### src/rtl/tt_um_jleugeri_ttt_token_buffer.sv
// Per-processor good/bad token accumulator with saturating adds and an in-order drain stream.
// Each entry is cleared as it is drained so the buffer is empty again for the next input stage.
module tt_um_jleugeri_ttt_token_buffer #(
   parameter int NUM_PROCESSORS  = 16,
   parameter int NEW_TOKENS_BITS = 8,
   parameter int ADDR_BITS       = $clog2(NUM_PROCESSORS)
) (
   input  logic                       clock_fast,
   input  logic                       reset,
   input  logic                       clear_i,
   input  logic                       acc_valid_i,
   output logic                       acc_ready_o,
   input  logic [ADDR_BITS-1:0]       acc_addr_i,
   input  logic [NEW_TOKENS_BITS-1:0] acc_good_i,
   input  logic [NEW_TOKENS_BITS-1:0] acc_bad_i,
   input  logic                       drain_start_i,
   output logic                       out_valid_o,
   input  logic                       out_ready_i,
   output logic [ADDR_BITS-1:0]       out_addr_o,
   output logic [NEW_TOKENS_BITS-1:0] out_good_o,
   output logic [NEW_TOKENS_BITS-1:0] out_bad_o,
   output logic                       out_last_o,
   output logic                       done_o,
   output logic                       sat_o
);

   localparam int B = NEW_TOKENS_BITS;
   localparam logic [ADDR_BITS-1:0] LAST_IDX = ADDR_BITS'(NUM_PROCESSORS - 1);

   typedef enum logic {IDLE, DRAIN} state_t;

   state_t               state_q, state_d;
   logic [ADDR_BITS-1:0] idx_q, idx_d;
   logic [B-1:0]         good_q [NUM_PROCESSORS];
   logic [B-1:0]         good_d [NUM_PROCESSORS];
   logic [B-1:0]         bad_q  [NUM_PROCESSORS];
   logic [B-1:0]         bad_d  [NUM_PROCESSORS];
   logic                 sat_q, sat_d;
   logic                 done_q, done_d;
   logic [B:0]           g_sum, b_sum;

   // Returns {clamped, result}; overflow shows up as the two top bits of the widened sum differing.
   function automatic logic [B:0] sat_add(input logic [B-1:0] a, input logic [B-1:0] b);
      logic [B:0] sum;
      sum = {a[B-1], a} + {b[B-1], b};
      if (sum[B] != sum[B-1]) begin
         return {1'b1, sum[B], {(B-1){~sum[B]}}};
      end
      return {1'b0, sum[B-1:0]};
   endfunction

   always_comb begin
      state_d = state_q;
      idx_d   = idx_q;
      sat_d   = sat_q;
      done_d  = 1'b0;
      good_d  = good_q;
      bad_d   = bad_q;
      g_sum   = '0;
      b_sum   = '0;
      case (state_q)
         IDLE: begin
            if (clear_i) begin
               for (int i = 0; i < NUM_PROCESSORS; i++) begin
                  good_d[i] = '0;
                  bad_d[i]  = '0;
               end
               sat_d = 1'b0;
            end
            // Accumulate on top of the (possibly just cleared) entry; out-of-range addresses match nothing.
            if (acc_valid_i) begin
               for (int i = 0; i < NUM_PROCESSORS; i++) begin
                  if (acc_addr_i == ADDR_BITS'(i)) begin
                     g_sum     = sat_add(good_d[i], acc_good_i);
                     b_sum     = sat_add(bad_d[i], acc_bad_i);
                     good_d[i] = g_sum[B-1:0];
                     bad_d[i]  = b_sum[B-1:0];
                     sat_d     = sat_d | g_sum[B] | b_sum[B];
                  end
               end
            end
            if (drain_start_i) begin
               state_d = DRAIN;
               idx_d   = '0;
            end
         end
         DRAIN: begin
            if (clear_i) begin
               for (int i = 0; i < NUM_PROCESSORS; i++) begin
                  good_d[i] = '0;
                  bad_d[i]  = '0;
               end
               sat_d   = 1'b0;
               state_d = IDLE;
               idx_d   = '0;
            end else if (out_ready_i) begin
               for (int i = 0; i < NUM_PROCESSORS; i++) begin
                  if (idx_q == ADDR_BITS'(i)) begin
                     good_d[i] = '0;
                     bad_d[i]  = '0;
                  end
               end
               if (idx_q == LAST_IDX) begin
                  state_d = IDLE;
                  idx_d   = '0;
                  done_d  = 1'b1;
               end else begin
                  idx_d = idx_q + 1'b1;
               end
            end
         end
         default: state_d = IDLE;
      endcase
   end

   always_ff @(posedge clock_fast) begin
      if (reset) begin
         state_q <= IDLE;
         idx_q   <= '0;
         sat_q   <= 1'b0;
         done_q  <= 1'b0;
         for (int i = 0; i < NUM_PROCESSORS; i++) begin
            good_q[i] <= '0;
            bad_q[i]  <= '0;
         end
      end else begin
         state_q <= state_d;
         idx_q   <= idx_d;
         sat_q   <= sat_d;
         done_q  <= done_d;
         good_q  <= good_d;
         bad_q   <= bad_d;
      end
   end

   // Output stream is a pure decode of registered state, forced to zero outside DRAIN.
   always_comb begin
      out_valid_o = 1'b0;
      out_addr_o  = '0;
      out_good_o  = '0;
      out_bad_o   = '0;
      out_last_o  = 1'b0;
      if (state_q == DRAIN) begin
         out_valid_o = 1'b1;
         out_addr_o  = idx_q;
         out_last_o  = (idx_q == LAST_IDX);
         for (int i = 0; i < NUM_PROCESSORS; i++) begin
            if (idx_q == ADDR_BITS'(i)) begin
               out_good_o = good_q[i];
               out_bad_o  = bad_q[i];
            end
         end
      end
   end

   assign acc_ready_o = (state_q == IDLE);
   assign done_o      = done_q;
   assign sat_o       = sat_q;

endmodule

### config.mk
export PLATFORM = ihp-sg13g2
export DESIGN_NAME = tt_um_jleugeri_ttt_token_buffer
export DESIGN_NICKNAME = d
export VERILOG_FILES = /design/src/rtl/tt_um_jleugeri_ttt_token_buffer.sv
export SDC_FILE = /design/constraint.sdc
export NUM_CORES = 2
export LEC_CHECK = 0
export ABC_CLOCK_PERIOD_IN_PS = 2700
export BUFFER_PORTS_ARGS = -buffer_cell sg13g2_buf_4
export CORE_MARGIN = 22
export CORE_UTILIZATION = 60
export DETAILED_ROUTE_END_ITERATION = 12
export PLACE_DENSITY = 0.77
export SYNTH_ARGS = -nofsm -noshare
export SYNTH_HDL_FRONTEND = slang
export SYNTH_SLANG_ARGS = --single-unit
### constraint.sdc
create_clock -name clock_fast -period 2.7 [get_ports clock_fast]
set_clock_uncertainty 0.15 [all_clocks]
set_input_delay 0.27 -clock clock_fast [delete_from_list [all_inputs] [get_ports clock_fast]]
set_output_delay 0.27 -clock clock_fast [all_outputs]
set_load 0.02 [all_outputs]
==> out/results.ini <==
[pwr]
combPwrFrac_pct=13.3
netSwitchingFraction_pct=22.71
fin_total_pwr_mw=10.89
internal-power_mw=8.412
ir_drop_mv=15.26
pwr-share-clk_pct=37.2
p_seq_share_pct=49.5
cellPowerDensity_mw_per_mm2=181.2
leakagePower_nw=2386
p_sw_mw=2.473

[sta]
fin_crit_ns=2.636
setup_viol=0
finalMaxSlewViolations=0
rsz0062_at_grt=yes
tightestPinTransition_ns=0.6051
final.setup.tns_ns=0
setup_ws_ns=0.06398
drv_fanout=0
hold_viol_final=0
fmax_mhz=379.4
whs_ns=0.06867
relSlewSlack_pct=75.87
fin_crit_sh_pct=97.63

[place]
dpl_worst_slack_ns=-0.05396
hpwl_mm=143.8
placed_area_mm2=0.05780
place_inst=5132
port_buffers=50
place.gp.congestion=0.6407

[setup_path]
startpoint=good_q[64]
critical_path_class=reg2reg
reg2reg_slack_ns=0.06
worst_setup_path_start_kind=flip-flop
timing.rr.end=sat_o
required_ns=2.70
reg2reg_from=good_q[64]
cp_max_fo=7
cp-endpoint=sat_o
rr_worst_depth=13
cp.arrival_ns=2.63
worstSetupEndpointType=flip-flop

[logic_synthesis]
synth_cell_types=37
syn_inst=4973
synth_simple_gate_area_share_pct=28.13
synth_comb_area_leader=simple AND/OR/NAND/NOR gates
synth_xor_area_share_pct=8.646
syn_avg_cell_area_um2=11.51
netlist_area_mm2=0.05726
synth-compound-area-share_pct=27.03
ys_warn_count=1
muxShareOfSynthArea_pct=0.2852
yosys_register_bits=263
yosysSeqAreaShare_pct=22.51

[global_routing]
globalRoutemetal2Util_pct=38.85
track_usage_pct=17.84
grt_pass1_vias=33380
grt_pass1_wl_mm=256.1
grt_max_degree=9
antenna_found_initial=0
gr-usage-metal4_pct=3.179
grt-busiest-layer=Metal2
grt_util_metal3_pct=29.67
grt_overflow=0

[floorplan]
die_h_um=352.9
start_util_pct=60.59
top_level_ports=51
core-area_mm2=0.09450
nWellTaps=0
die_area_mm2=0.1245
die_w_um=352.9
rows=81

[layout]
final_cell_area_mm2=0.06010
area_growth_pct=4.959
nFillCells=5261
post-route-util_pct=63.59
antenna_cells=0
drive_gt1_share_pct=4.397
final-instance-count-excl-fill=5185
layout.nets=5205

[route]
drt-initial-drc-count=4504
wire_per_inst_um=34.46
drtAntennaViolNets=0
vias=37570
wl_mm=178.7
viasPerCell=7.246
dr.pass1.iters=5
drc_errors=0

[clock_network]
numCtsBuffers=42
cts_tree=built
cts_buffer_depth=3
path_clk_slew_ns=0.03
clockRootBuffer=buf_16
clkSinkCount=263
h-tree-depth=3
clock_latency_ns=0.29

[hold_path]
hp-class=in2reg

[flow_run]
maxCapViolCount=0

[outcome]
status=completed

-- cell type report --
class	instances	area [um^2]	area share (%)
Clock buffer	49	2223	3.698
Clock inverter	1	5.443	0.009057
Inverter	143	785.6	1.307
Multi-Input combinational cell	3799	36730	61.12
Sequential cell	263	12880	21.44
Tie cell	263	1909	3.176
Timing Repair Buffer	667	5561	9.254
-- power by group through the flow --
stage	clock, mW	sequential, mW	combinational (mW)
after global placement	0	5.43	1.36
after CTS	4.01	5.39	1.38
after detailed placement	0	5.43	1.37
final	4.05	5.39	1.45
after global routing	4.17	5.39	1.54
after floorplan	0	5.38	0.992
-- cells in the mapped netlist, drive strengths merged --
cell    count  area [um^2]
or3        40        508.0
nand3b     16        203.2
a221oi    134         1945
nand4      36        391.9
nor3      122         1172
buf       767         6880
tiehi       1        7.258
xor2       40        580.6
nor4       36        435.5
or4         7        101.6
o21ai     512         4645
a22oi     275         2983
nand3     104        943.5
dfrbpq    263        12880
or2        79        716.7
nand2     503         3654
and2      102        925.3
and3       48        609.6
a21oi     495         4540
and4        5        72.58
a21o      107         1359
nor2      655         4801
nand2b    112         1016
nor2b      61        553.4
inv       143        785.6
xnor2     301         4369
mux2        9        163.3
-- flip-flops by register name (all words and copies together), names as in the netlist --
signal   flops
done_o       1
sat_o        1
state_q      1
good_q     128
idx_q        4
bad_q      128
-- kinds of logic after synthesis --
| group | Yosys count |
|---|---|
| and+or+nand+nor | 1926 |
| AOI/OAI and AO/OA | 1523 |
| other | 1 |
| buffers and inverters | 910 |
| DFF | 263 |
| muxes | 9 |
| xor gates and xnor gates | 341 |
-- worst min-delay path by stage --
| stage | from | endpoint | slack (ns) | cells after the start |
|---|---|---|---|---|
| final | acc_valid_i | sat_o | 0.07 | 3 |
| after global placement | good_q[70] | good_q[70] | 0.15 | 2 |
| after floorplan | good_q[109] | good_q[109] | 0.13 | 2 |
| after detailed placement | good_q[70] | good_q[70] | 0.15 | 2 |
| after global routing | acc_valid_i | sat_o | 0.04 | 3 |
| after CTS | acc_valid_i | sat_o | 0.02 | 3 |
-- layer usage --
layer	vias up	wire (um)
Metal1	17110	-
Metal2	16980	68230
Metal3	3204	81140
Metal4	279	25450
Metal5	-	3848
-- critical path, stage by stage, from the launching register on --
cell and delay, ns:
dfrbpq_1 0.27, a21oi_1 0.29, a221oi_1 0.16, buf_2 0.12, buf_1 0.13, nand2_1 0.06
a221oi_1 0.08, o21ai_1 0.17, a21o_1 0.21, nand2b_1 0.20, nor4_2 0.28, nor4_1 0.10
nor4_1 0.15, a221oi_1 0.11
-- layout by cell type (no fill, tap or decap), types with 48 or more instances in the layout --
master	n
nor2_1	641
buf_1	531
o21ai_1	512
nand2_1	502
a21oi_1	486
xnor2_1	301
a22oi_1	275
dfrbpq_1	263
tiehi	263
inv_1	140
a221oi_1	134
nand2b_1	112
nor3_1	111
a21o_1	107
nand3_1	104
and2_1	102
or2_1	79
buf_2	66
nor2b_1	61
buf_4	59
buf_16	49
and3_1	48
-- repair_timing --
| item | CTS | global route |
|---|---|---|
| setup endpoints to repair | 1 | 11 |
| gates resized for setup | 1 | 5 |
| pin swaps | 0 | 2 |
| setup buffers | 0 | 2 |
| endpoints found under the hold margin | 1 | 0 |
| hold buffers | 1 | 0 |
| gates cloned | 0 | 0 |
No activity file was read; power rests on OpenSTA's default activity.
